`src/rtl/game_driver.sv`:
```
// Autonomous player for the game block: loads a start value, issues counter
// moves by a selectable strategy and tallies WINNER/LOSER events until the game ends.
module game_driver #(
  parameter int unsigned WIDTH     = 3,
  parameter int unsigned MAX_MOVES = 255
) (
  input  logic             clk,
  input  logic             rst,
  input  logic             start,
  input  logic [1:0]       strategy,
  input  logic [WIDTH-1:0] seed,
  output logic [1:0]       CTRL,
  output logic             INIT,
  output logic [WIDTH-1:0] init_val,
  input  logic             WINNER,
  input  logic             LOSER,
  input  logic             GAMEOVER,
  input  logic [1:0]       WHO,
  output logic             busy,
  output logic             done,
  output logic [1:0]       result,
  output logic             timeout,
  output logic [3:0]       win_events,
  output logic [3:0]       lose_events,
  output logic [7:0]       moves
);

  localparam int unsigned LFSR_W = 8;
  localparam int unsigned SEED_W = (WIDTH > 5) ? WIDTH : 5;
  localparam int unsigned CNT_W  = 4;
  localparam int unsigned MOVE_W = 8;

  localparam logic [1:0] UP_1   = 2'b00;
  localparam logic [1:0] UP_2   = 2'b01;
  localparam logic [1:0] DOWN_1 = 2'b10;

  typedef enum logic [1:0] {IDLE, LOAD, PLAY, DONE} state_t;

  state_t              state, state_d;
  logic [1:0]          strat, strat_d;
  logic [WIDTH-1:0]    seed_q, seed_d;
  logic [LFSR_W-1:0]   lfsr, lfsr_d;
  logic                alt, alt_d;
  logic                win_prev, win_prev_d;
  logic                lose_prev, lose_prev_d;
  logic [1:0]          ctrl_d;
  logic                init_d;
  logic [WIDTH-1:0]    init_val_d;
  logic                busy_d;
  logic                done_d;
  logic [1:0]          result_d;
  logic                timeout_d;
  logic [CNT_W-1:0]    win_events_d, lose_events_d;
  logic [MOVE_W-1:0]   moves_d, moves_inc;

  // Next-state and next-output logic
  always_comb begin
    state_d       = state;
    strat_d       = strat;
    seed_d        = seed_q;
    lfsr_d        = lfsr;
    alt_d         = alt;
    win_prev_d    = win_prev;
    lose_prev_d   = lose_prev;
    ctrl_d        = UP_1;
    init_d        = 1'b0;
    init_val_d    = init_val;
    done_d        = 1'b0;
    result_d      = result;
    timeout_d     = timeout;
    win_events_d  = win_events;
    lose_events_d = lose_events;
    moves_d       = moves;
    moves_inc     = moves + MOVE_W'(1);

    case (state)
      IDLE: begin
        if (start) begin
          strat_d       = strategy;
          seed_d        = seed;
          result_d      = 2'b00;
          timeout_d     = 1'b0;
          win_events_d  = '0;
          lose_events_d = '0;
          moves_d       = '0;
          state_d       = LOAD;
        end
      end
      LOAD: begin
        init_d      = 1'b1;
        init_val_d  = seed_q;
        lfsr_d      = LFSR_W'({3'b101, SEED_W'(seed_q)});
        win_prev_d  = 1'b0;
        lose_prev_d = 1'b0;
        alt_d       = 1'b0;
        state_d     = PLAY;
      end
      PLAY: begin
        moves_d = moves_inc;
        case (strat)
          2'd0:    ctrl_d = UP_1;
          2'd1:    ctrl_d = DOWN_1;
          2'd2:    ctrl_d = alt ? DOWN_1 : UP_2;
          default: ctrl_d = lfsr[1:0];
        endcase
        lfsr_d      = {lfsr[LFSR_W-2:0], lfsr[7] ^ lfsr[5] ^ lfsr[4] ^ lfsr[3]};
        alt_d       = ~alt;
        win_prev_d  = WINNER;
        lose_prev_d = LOSER;
        // Edges coincident with GAMEOVER still count
        if (WINNER && !win_prev && (win_events != 4'hF))
          win_events_d = win_events + CNT_W'(1);
        if (LOSER && !lose_prev && (lose_events != 4'hF))
          lose_events_d = lose_events + CNT_W'(1);
        if (GAMEOVER) begin
          result_d  = WHO;
          timeout_d = 1'b0;
          state_d   = DONE;
        end else if (moves_inc == MOVE_W'(MAX_MOVES)) begin
          result_d  = 2'b00;
          timeout_d = 1'b1;
          state_d   = DONE;
        end
      end
      DONE: begin
        done_d  = 1'b1;
        state_d = IDLE;
      end
      default: state_d = IDLE;
    endcase

    busy_d = (state_d == LOAD) || (state_d == PLAY);
  end

  // State and output registers
  always_ff @(posedge clk or posedge rst) begin
    if (rst) begin
      state       <= IDLE;
      strat       <= 2'b00;
      seed_q      <= '0;
      lfsr        <= 8'h01;
      alt         <= 1'b0;
      win_prev    <= 1'b0;
      lose_prev   <= 1'b0;
      CTRL        <= 2'b00;
      INIT        <= 1'b0;
      init_val    <= '0;
      busy        <= 1'b0;
      done        <= 1'b0;
      result      <= 2'b00;
      timeout     <= 1'b0;
      win_events  <= '0;
      lose_events <= '0;
      moves       <= '0;
    end else begin
      state       <= state_d;
      strat       <= strat_d;
      seed_q      <= seed_d;
      lfsr        <= lfsr_d;
      alt         <= alt_d;
      win_prev    <= win_prev_d;
      lose_prev   <= lose_prev_d;
      CTRL        <= ctrl_d;
      INIT        <= init_d;
      init_val    <= init_val_d;
      busy        <= busy_d;
      done        <= done_d;
      result      <= result_d;
      timeout     <= timeout_d;
      win_events  <= win_events_d;
      lose_events <= lose_events_d;
      moves       <= moves_d;
    end
  end

endmodule

```
`config.mk`:
```
export PLATFORM = ihp-sg13g2
export DESIGN_NAME = game_driver
export DESIGN_NICKNAME = d
export VERILOG_FILES = /design/src/rtl/game_driver.sv
export SDC_FILE = /design/constraint.sdc
export NUM_CORES = 1
export LEC_CHECK = 0
export ABC_CLOCK_PERIOD_IN_PS = 3100
export BUFFER_PORTS_ARGS = -buffer_cell sg13g2_buf_2
export CAP_MARGIN = 40
export CORE_MARGIN = 22
export CORE_UTILIZATION = 35
export CTS_CLUSTER_SIZE = 8
export DETAILED_ROUTE_END_ITERATION = 8
export PLACE_DENSITY_LB_ADDON = 0.08
export SYNTH_ARGS = -nofsm -noshare
export SYNTH_HDL_FRONTEND = slang
export SYNTH_SLANG_ARGS = --single-unit
export TNS_END_PERCENT = 20
```
`constraint.sdc`:
```
create_clock -name clk -period 3.1 [get_ports clk]
set_input_delay 0.62 -clock clk [delete_from_list [all_inputs] [get_ports clk]]
set_output_delay 0.62 -clock clk [all_outputs]
set_load 0.1 [all_outputs]
```
==> impl_metrics.env, run 1 <==
export IMPL_period_share_pct=44.9
export IMPL_drtPass1Iterations=4
export IMPL_start_util_pct=35.4
export IMPL_yosys_area_top_type_share_pct=55.2
export IMPL_most_common_layout_cells="sg13g2_dfrbpq_1 (45), sg13g2_buf_2 (39), sg13g2_inv_1 (24), sg13g2_o21ai_1 (24)"
export IMPL_final_slew_viol_count=0
export IMPL_layout_drive_gt1_share_pct=17.4
export IMPL_postSynthRegisterBits=45
export IMPL_detail_route_iter0_violations=100
export IMPL_synth_compound_gate_area_share_pct=13.4
export IMPL_htreeDepth=3
export IMPL_power_per_cell_area_mw_per_mm2=542
export IMPL_finalHoldViolCount=0
export IMPL_number_of_buffers_added_to_fix_hold_violations_after_cts=0
export IMPL_clock_fmax_mhz=718
export IMPL_worst_hold_startpoint="timeout"
export IMPL_core_area_mm2=0.0113
export IMPL_ff2ff_path_depth=5
export IMPL_clk_insertion_delay_late_ns=0.23
export IMPL_clk_root_buffer_cell="sg13g2_buf_4"
export IMPL_critPathSlowestCell="sg13g2_dfrbpq_1"
export IMPL_critical_path_reg2reg_startpoint="state[1]"
export IMPL_die_height_um=151
export IMPL_grt_antenna_before_repair=0
export IMPL_synth_cell_type_count=27
export IMPL_setup_violations_final=0
export IMPL_yosysTopAreaCell="sg13g2_dfrbpq_1"
export IMPL_crit_path_cell_trace="buf_2"
export IMPL_cp_depth=1
export IMPL_ir_drop_mv=3.90
export IMPL_synth_simple_area_share_pct=17.3
export IMPL_ys_seq_area_share_pct=55.2
export IMPL_final_nets=299
export IMPL_rows=28
export IMPL_syn_nets=241
export IMPL_grt_first_pass_wirelength_um=12000
export IMPL_routed_wl_metal4_um=46
export IMPL_final_routed_drc_violation_total=0
export IMPL_post_synth_mux_area_share_pct=7.73
export IMPL_min_period_ns=1.39
export IMPL_synth_area_per_cell_um2=17.5
export IMPL_rsz_0062_raised_after_global_routing="no"
export IMPL_cts_buffers=9
export IMPL_result_of_the_run="completed"
export IMPL_critPathArrivalTime_ns=0.77
export IMPL_mostFrequentLayoutCell="sg13g2_dfrbpq_1"
export IMPL_yosys_area_share_xor_xnor_pct=1.45
export IMPL_leakage_nw=437
export IMPL_yosysWarningCount=1
export IMPL_synth_main_ff_cell="sg13g2_dfrbpq_1"
export IMPL_critical_path_peak_fanout=8
export IMPL_finalClockSkew_ns=0.00386
export IMPL_cts_resized_gates=0
export IMPL_die_x_um=151
export IMPL_cts_tree="done"
export IMPL_totalWireLength_um=7590
export IMPL_cts_sinks=45
export IMPL_timing_worst_setup_path_type="reg2out"
export IMPL_place_congestion=0.508
export IMPL_bufs_and_invs_on_worst_path=1
export IMPL_fin_setup_tns_ns=0
export IMPL_vias_per_cell=6.09
export IMPL_mappedNetlistArea_mm2=0.00399
export IMPL_final_cell_area_mm2=0.00453
export IMPL_grt_pass1_vias=1827
export IMPL_timing_hold_worst_path_depth=2
export IMPL_globalRoute_totalOverflow=0
export IMPL_cts_root_to_sink_buffers=2
export IMPL_io_buffers=39
export IMPL_post_drt_wl_per_cell_um=26.5
export IMPL_start_kind="flop"
export IMPL_dominant_combinational_cell_family_by_area_after_synthesis="simple AND/OR/NAND/NOR gates"
export IMPL_slowest_delay_ns=0.28
export IMPL_dpl_hpwl_um=5790
export IMPL_drt_antenna_violating_nets=0
export IMPL_wl_metal2_um=4180
export IMPL_syn_inst=228
export IMPL_floorplan_io_pins=40
export IMPL_worst_slew_pin_transition_ns=0.393
export IMPL_startpoint="moves[0]"
export IMPL_timing_max_cap_violations=0
export IMPL_min_delay_path_class="reg2reg"
export IMPL_filler_cell_count=724
export IMPL_antenna_diode_count=0
export IMPL_worst_setup_hold_path_clk_slew_ns=0.05
export IMPL_relSlewSlack_pct=84.3
export IMPL_syn2layout_area_growth_pct=13.6
export IMPL_fanout_violations=0
export IMPL_fp_dieArea_mm2=0.0227
export IMPL_multi_input_area_mm2=0.00159
export IMPL_cp_top_family="flip-flops"
export IMPL_critical_path_capture_point_type="output pin"
export IMPL_track_usage_pct=4.82
export IMPL_tap_cell_count=0
export IMPL_ff_latch_area_mm2=0.00220
export IMPL_grt_max_degree=9
export IMPL_num_vias=1748
export IMPL_post_cts_repair_setup_buffers=0
export IMPL_cp_required_ns=2.48
export IMPL_post_synth_main_area_contributors="sg13g2_dfrbpq_1 (55%), sg13g2_mux2_1 (7.7%), sg13g2_o21ai_1 (5.5%), sg13g2_a21oi_1 (3.6%), sg13g2_a22oi_1 (3.0%)"
export IMPL_dpl_instance_area_mm2=0.00439
export IMPL_dr_wl_metal3_um=3370
==> path summary, 6_finish.rpt <==
check                                     end  slack [ns]
worst max register to register  win_events[1]        1.86
max in group asynchronous         init_val[2]        1.85
worst min register to register        timeout        0.30
worst max-delay path                 moves[0]        1.71
worst min-delay path                  timeout        0.30
min in group asynchronous            state[0]        0.72
==> cell families after synthesis <==
logic type      count (synthesis)
compound gates                 55
xor+xnor                        4
buf+inv                        30
flops                          45
mux                            17
simple gates                   77
==> tightest hold or removal path: stages (launching register included) <==
cell	delay, ns
sg13g2_dfrbpq_1	0.18
sg13g2_nand2_1	0.03
sg13g2_a22oi_1	0.05
==> synthesized netlist by cell type (4+ instances only) <==
| cell | number |
|---|---|
| sg13g2_inv_1 | 21 |
| sg13g2_nor2_1 | 14 |
| sg13g2_nand2b_1 | 5 |
| sg13g2_nor3_1 | 5 |
| sg13g2_a22oi_1 | 11 |
| sg13g2_or2_1 | 6 |
| sg13g2_buf_2 | 5 |
| sg13g2_o21ai_1 | 24 |
| sg13g2_and3_1 | 4 |
| sg13g2_a21o_1 | 4 |
| sg13g2_nand3_1 | 8 |
| sg13g2_nand2_1 | 16 |
| sg13g2_mux2_1 | 17 |
| sg13g2_a21oi_1 | 16 |
| sg13g2_nor2b_1 | 6 |
| sg13g2_nand4_1 | 4 |
| sg13g2_dfrbpq_1 | 45 |
==> power breakdown <==
| part | internal [W] | switching (W) | total [W] |
|---|---|---|---|
| clock network | 0.000110 | 0.000129 | 0.000239 |
| registers | 0.00111 | 0.000134 | 0.00124 |
| logic | 0.000296 | 0.000685 | 0.000981 |
| total | 0.00151 | 0.000948 | 0.00246 |
==> cell type report <==
| cell class | instances | share of cell area (%) |
|---|---|---|
| clock inverter | 3 | 0.360 |
| multi-input combinational | 153 | 35.1 |
| sequential | 45 | 48.6 |
| clock buffer | 9 | 2.88 |
| inverter | 21 | 2.52 |
| timing repair buffer | 56 | 10.5 |
==> metal layers <==
metal   track usage (%)  part of all wire, %  vias up
Metal5                0                    0        -
Metal1                -                    -      941
Metal3             7.46                   44       12
Metal4                0                 0.61        0
Metal2             12.4                   55      795
==> through the flow <==
stage | hold WS (ns) | setup WS, ns | cells | utilization, % | total power (W)
6_report | 0.297 | 1.71 | 287 | 40.2 | 0.00246
3_3_place_gp | 0.285 | 1.62 | 275 | 38.9 | 0.00225
5_1_grt | 0.317 | 1.64 | 287 | 40.2 | 0.00260
4_1_cts | 0.304 | 1.68 | 287 | 40.2 | 0.00249
3_5_place_dp | 0.281 | 1.60 | 275 | 38.9 | 0.00225
2_1_floorplan | 0.268 | 1.49 | 228 | - | 0.00202
==> registers in the layout, summed over array words and instances (netlist names), 3 cells and up <==
name	count
lfsr	8
moves	8
lose_events	4
win_events	4
init_val	3
seed_q	3
(Power assumes the default switching activity.)
==> inputs of run 2 (changes only) <==
--- a/config.mk
+++ b/config.mk
@@ -5,7 +5,7 @@
 export SDC_FILE = /design/constraint.sdc
 export NUM_CORES = 1
 export LEC_CHECK = 0
-export ABC_CLOCK_PERIOD_IN_PS = 3100
+export ABC_CLOCK_PERIOD_IN_PS = 1200
 export BUFFER_PORTS_ARGS = -buffer_cell sg13g2_buf_2
 export CAP_MARGIN = 40
 export CORE_MARGIN = 22
==> constraint.sdc (replaced) <==
create_clock -name clk -period 1.2 [get_ports clk]
set_input_delay 0.24 -clock clk [delete_from_list [all_inputs] [get_ports clk]]
set_output_delay 0.24 -clock clk [all_outputs]
set_load 0.1 [all_outputs]
==> run 2 against run 1 <==
Clock power rose to 2.8 times the previous value. Count of clock-buffer cells in the layout rose by 4. Worst hold slack got worse by 0.12 ns. Sequential share of layout area fell by 0.80 points. Routed wire length rose by 0.36%. Total power rose to 2.6 times the previous value. Largest cell class unchanged. Highest routed layer unchanged.
==> impl_metrics.env, run 2 (same netlist as run 1, synthesis figures left out) <==
export IMPL_result_of_the_run="completed"
export IMPL_dpl_hpwl_um=5740
export IMPL_rows=28
export IMPL_grt_max_degree=9
export IMPL_most_common_layout_cells="sg13g2_buf_2 (44), sg13g2_dfrbpq_1 (41), sg13g2_o21ai_1 (24)"
export IMPL_timing_hold_worst_path_depth=3
export IMPL_die_height_um=151
export IMPL_ir_drop_mv=8.09
export IMPL_detail_route_iter0_violations=77
export IMPL_worst_slew_pin_transition_ns=0.265
export IMPL_number_of_buffers_added_to_fix_hold_violations_after_cts=0
export IMPL_cts_tree="done"
export IMPL_fp_dieArea_mm2=0.0227
export IMPL_track_usage_pct=4.90
export IMPL_ff2ff_path_depth=5
export IMPL_grt_antenna_before_repair=0
export IMPL_clk_insertion_delay_late_ns=0.23
export IMPL_critPathSlowestCell="sg13g2_dfrbpq_1"
export IMPL_vias_per_cell=5.92
export IMPL_num_vias=1758
export IMPL_final_slew_viol_count=0
export IMPL_core_area_mm2=0.0113
export IMPL_report_power_total_w=0.00647
export IMPL_grt_first_pass_wirelength_um=12000
export IMPL_cp_common_cell="sg13g2_buf_1"
export IMPL_cp_required_ns=1.30
export IMPL_critical_path_capture_point_type="flop"
export IMPL_slowest_delay_ns=0.23
export IMPL_tap_cell_count=0
export IMPL_mostFrequentLayoutCell="sg13g2_buf_2"
export IMPL_relSlewSlack_pct=89.4
export IMPL_globalRoute_totalOverflow=0
export IMPL_rsz_0062_raised_after_global_routing="no"
export IMPL_fin_ws_ns=0.149
export IMPL_power_per_cell_area_mw_per_mm2=1400
export IMPL_biggestRegsByFlops="lfsr: 8 flops, moves: 8 flops"
export IMPL_start_kind="flop"
export IMPL_clk_root_buffer_cell="sg13g2_buf_4"
export IMPL_final_instance_count_excl_fill=297
export IMPL_fin_setup_tns_ns=0
export IMPL_htreeDepth=3
export IMPL_final_routed_drc_violation_total=0
export IMPL_post_cts_repair_setup_buffers=0
export IMPL_cts_buffers=9
export IMPL_min_delay_path_class="in2reg"
export IMPL_syn2layout_area_growth_pct=15.9
export IMPL_timing_max_cap_violations=0
export IMPL_die_x_um=151
export IMPL_grt_pass1_vias=1820
export IMPL_crit_path_cell_trace="buf_1 > buf_1 > and2_1 > nand2_1 > o21ai_1"
export IMPL_floorplan_io_pins=40
export IMPL_drt_antenna_violating_nets=0
export IMPL_cts_sinks=45
export IMPL_timing_worst_setup_path_type="reg2reg"
export IMPL_start_util_pct=35.4
export IMPL_clock_fmax_mhz=951
export IMPL_leakage_nw=436
export IMPL_finalClockSkew_ns=0.00739
export IMPL_period_share_pct=87.6
export IMPL_layout_drive_gt1_share_pct=20.2
export IMPL_place_congestion=0.498
export IMPL_critical_path_peak_fanout=8
export IMPL_post_drt_wl_per_cell_um=25.7
export IMPL_min_period_ns=1.05
export IMPL_critPathArrivalTime_ns=1.15
export IMPL_io_buffers=39
export IMPL_antenna_diode_count=0
export IMPL_pre_cts_ws_ns=0.111
export IMPL_placed_cells_incl_taps=281
export IMPL_finalCoreUtilization_pct=41.0
export IMPL_fanout_violations=0
export IMPL_setup_violations_final=0
export IMPL_worst_setup_hold_path_clk_slew_ns=0.05
export IMPL_finalHoldViolCount=0
export IMPL_drtPass1Iterations=4
export IMPL_final_nets=305
export IMPL_totalWireLength_um=7620
export IMPL_cts_root_to_sink_buffers=2
export IMPL_cts_resized_gates=0
## run 2: layout make-up
| cell class | count | area, µm² |
|---|---|---|
| clock inverters | 3 | 16.3 |
| clock buffers | 13 | 160 |
| inverters | 21 | 116 |
| repair buffers | 62 | 530 |
| fillers | 706 | 6650 |
| multi-input cells | 153 | 1590 |
| flip-flops and latches | 45 | 2210 |
## run 2: report_power, final
group / total (W) / switching [W] / internal, W
combinational: 0.00259 / 0.00179 / 0.000797
clock: 0.000678 / 0.000357 / 0.000321
sequential: 0.00320 / 0.000340 / 0.00286
## run 2: routing by layer
metal   global-route usage [%]  wire, µm  share of wire [%]  vias to the layer above
Metal5                       0         0                  0                        -
Metal4                       0        77                1.0                        0
Metal1                       -         -                  -                      956
Metal2                    12.4      4080                 54                      782
Metal3                    7.76      3460                 45                       20
## run 2: critical path, delay by kind of cell (launching register included)
kind | cells | cell delay, ns
compound gates | 1 | 0.04
buf+inv | 2 | 0.40
flops | 1 | 0.23
simple gates | 2 | 0.25
## run 2: path summary, 6_finish.rpt
check / start / slack [ns] / to
worst max-delay path: state[0] / 0.15 / win_prev
min in group asynchronous: rst / 0.24 / timeout
worst max register to register: state[0] / 0.15 / win_prev
worst min-delay path: strategy[1] / 0.17 / strat[1]
worst min register to register: timeout / 0.30 / timeout
max in group asynchronous: rst / 0.59 / lfsr[1]
## run 2: per-stage QoR
stage	hold WS [ns]	area, µm²
2_1_floorplan	0.268	4000
3_3_place_gp	0.284	4450
3_5_place_dp	0.287	4450
4_1_cts	0.158	4620
5_1_grt	0.157	4620
6_report	0.173	4620
==> inputs of run 3 (changes only) <==
--- a/config.mk
+++ b/config.mk
@@ -9,7 +9,7 @@
 export BUFFER_PORTS_ARGS = -buffer_cell sg13g2_buf_2
 export CAP_MARGIN = 40
 export CORE_MARGIN = 22
-export CORE_UTILIZATION = 35
+export CORE_UTILIZATION = 50
 export CTS_CLUSTER_SIZE = 8
 export DETAILED_ROUTE_END_ITERATION = 8
 export PLACE_DENSITY_LB_ADDON = 0.08
==> run 3 against run 2 <==
Combinational power barely moved. Cell count did not move. Non-clock buffer count did not move. Fmax fell by 1.7%. Sequential power barely moved. Global-route usage rose by 0.92 points. Flip-flop and latch count did not move. Critical path type unchanged. Critical endpoint is now lose_prev. Highest routed layer unchanged.
==> impl_metrics.env, run 3 (same netlist as run 1, synthesis figures left out) <==
export IMPL_vias_per_cell=5.97
export IMPL_place_congestion=0.496
export IMPL_grt_first_pass_wirelength_um=11400
export IMPL_htreeDepth=3
export IMPL_period_share_pct=89.1
export IMPL_grt_max_degree=9
export IMPL_die_x_um=133
export IMPL_number_of_buffers_added_to_fix_hold_violations_after_cts=0
export IMPL_mostFrequentLayoutCell="sg13g2_buf_2"
export IMPL_drtPass1Iterations=4
export IMPL_floorplan_io_pins=40
export IMPL_rows=23
export IMPL_drt_antenna_violating_nets=0
export IMPL_ff2ff_path_depth=6
export IMPL_num_vias=1773
export IMPL_rsz_0062_raised_after_global_routing="no"
export IMPL_setup_violations_final=0
export IMPL_finalClockSkew_ns=0.00876
export IMPL_filler_cell_count=419
export IMPL_critPathArrivalTime_ns=1.18
export IMPL_cts_tree="done"
export IMPL_fanout_violations=0
export IMPL_reg2reg_setup_slack_ns=0.13
export IMPL_worst_setup_hold_path_clk_slew_ns=0.05
export IMPL_result_of_the_run="completed"
export IMPL_worst_slew_pin_transition_ns=0.228
export IMPL_finalHoldViolCount=0
export IMPL_timing_worst_setup_path_type="reg2reg"
export IMPL_final_slew_viol_count=0
export IMPL_detail_route_iter0_violations=88
export IMPL_io_buffers=39
export IMPL_relSlewSlack_pct=90.9
export IMPL_min_period_ns=1.07
export IMPL_totalWireLength_um=7210
export IMPL_ir_drop_mv=9.54
export IMPL_fp_dieArea_mm2=0.0178
export IMPL_die_height_um=133
export IMPL_leakage_nw=214
export IMPL_critical_path_capture_point_type="flop"
export IMPL_reg2reg_to="lose_prev"
export IMPL_cp_required_ns=1.31
export IMPL_cts_sinks=45
export IMPL_most_common_layout_cells="sg13g2_buf_2 (44), sg13g2_dfrbpq_1 (41), sg13g2_o21ai_1 (24)"
export IMPL_timing_hold_worst_path_depth=3
export IMPL_tap_cell_count=0
export IMPL_worst_hold_startpoint="strategy[1]"
export IMPL_syn2layout_area_growth_pct=16.7
export IMPL_clk_insertion_delay_late_ns=0.24
export IMPL_cts_root_to_sink_buffers=2
export IMPL_start_kind="flop"
export IMPL_cts_buffers=9
export IMPL_globalRoute_totalOverflow=0
export IMPL_end_point_of_the_worst_hold_path="strat[1]"
export IMPL_min_delay_path_class="in2reg"
export IMPL_post_cts_repair_setup_buffers=0
export IMPL_hold_worst_slack_ns=0.167
export IMPL_post_drt_wl_per_cell_um=24.3
export IMPL_grt_pass1_vias=1813
export IMPL_dpl_hpwl_um=5520
export IMPL_core_area_mm2=0.00772
export IMPL_timing_max_cap_violations=0
export IMPL_biggestRegsByFlops="lfsr: 8 flops, moves: 8 flops"
export IMPL_critical_path_reg2reg_startpoint="state[1]"
export IMPL_clock_fmax_mhz=935
export IMPL_critical_path_peak_fanout=8
export IMPL_power_per_cell_area_mw_per_mm2=1380
export IMPL_fin_setup_tns_ns=0
export IMPL_clk_root_buffer_cell="sg13g2_buf_4"
export IMPL_track_usage_pct=5.83
export IMPL_layout_drive_gt1_share_pct=20.9
export IMPL_cts_resized_gates=0
export IMPL_antenna_diode_count=0
export IMPL_grt_antenna_before_repair=0
export IMPL_start_util_pct=51.7
export IMPL_final_routed_drc_violation_total=0
export IMPL_final_nets=305
## run 3: worst max path at each step
stage | startpoint | endpoint | slack [ns] | depth (start not counted)
finish | state[1] | lose_prev | 0.13 | 6
global route | state[1] | lfsr[4] | 0.02 | 6
CTS | state[1] | lfsr[4] | 0.12 | 6
detailed placement | start | seed_q[0] | 0.11 | 5
global placement | start | seed_q[0] | 0.11 | 5
floorplan | moves[1] | moves[5] | -0.02 | 4
## run 3: power by group
group / internal, W / switching (W)
sequential: 0.00286 / 0.000337
combinational: 0.000805 / 0.00177
clock: 0.000320 / 0.000346
total: 0.00399 / 0.00245
## run 3: per-layer routing
metal	wire, µm	track usage [%]	part of all wire [%]	vias up
Metal3	3200	9.29	44	18
Metal4	59	0	0.82	0
Metal5	0	0	0	-
Metal1	-	-	-	952
Metal2	3950	14.7	55	803
## run 3: area by class of cell
type | count | area (µm²) | area share [%]
sequential | 45 | 2210 | 47.5
timing repair buffer | 62 | 562 | 12.1
multi-input combinational | 153 | 1590 | 34.2
inverter | 21 | 116 | 2.49
clock buffer | 13 | 160 | 3.43
clock inverter | 3 | 16.3 | 0.351
## run 3: per-stage QoR
step	utilization, %	setup WS, ns	power, W	cells	area, µm²
floorplan	-	-0.0188	0.00522	228	4000
global placement	58.0	0.112	0.00581	281	4480
detailed placement	58.0	0.114	0.00582	281	4480
CTS	60.3	0.125	0.00649	297	4660
global route	60.3	0.0236	0.00678	297	4660
finish	60.3	0.130	0.00644	297	4660
## run 3: worst max-delay path, cell delays in order (launching register included)
cell and delay (ns):
sg13g2_dfrbpq_1 0.26, sg13g2_buf_1 0.16, sg13g2_buf_2 0.14, sg13g2_buf_2 0.12
sg13g2_and2_1 0.14, sg13g2_nand2_1 0.08, sg13g2_o21ai_1 0.04
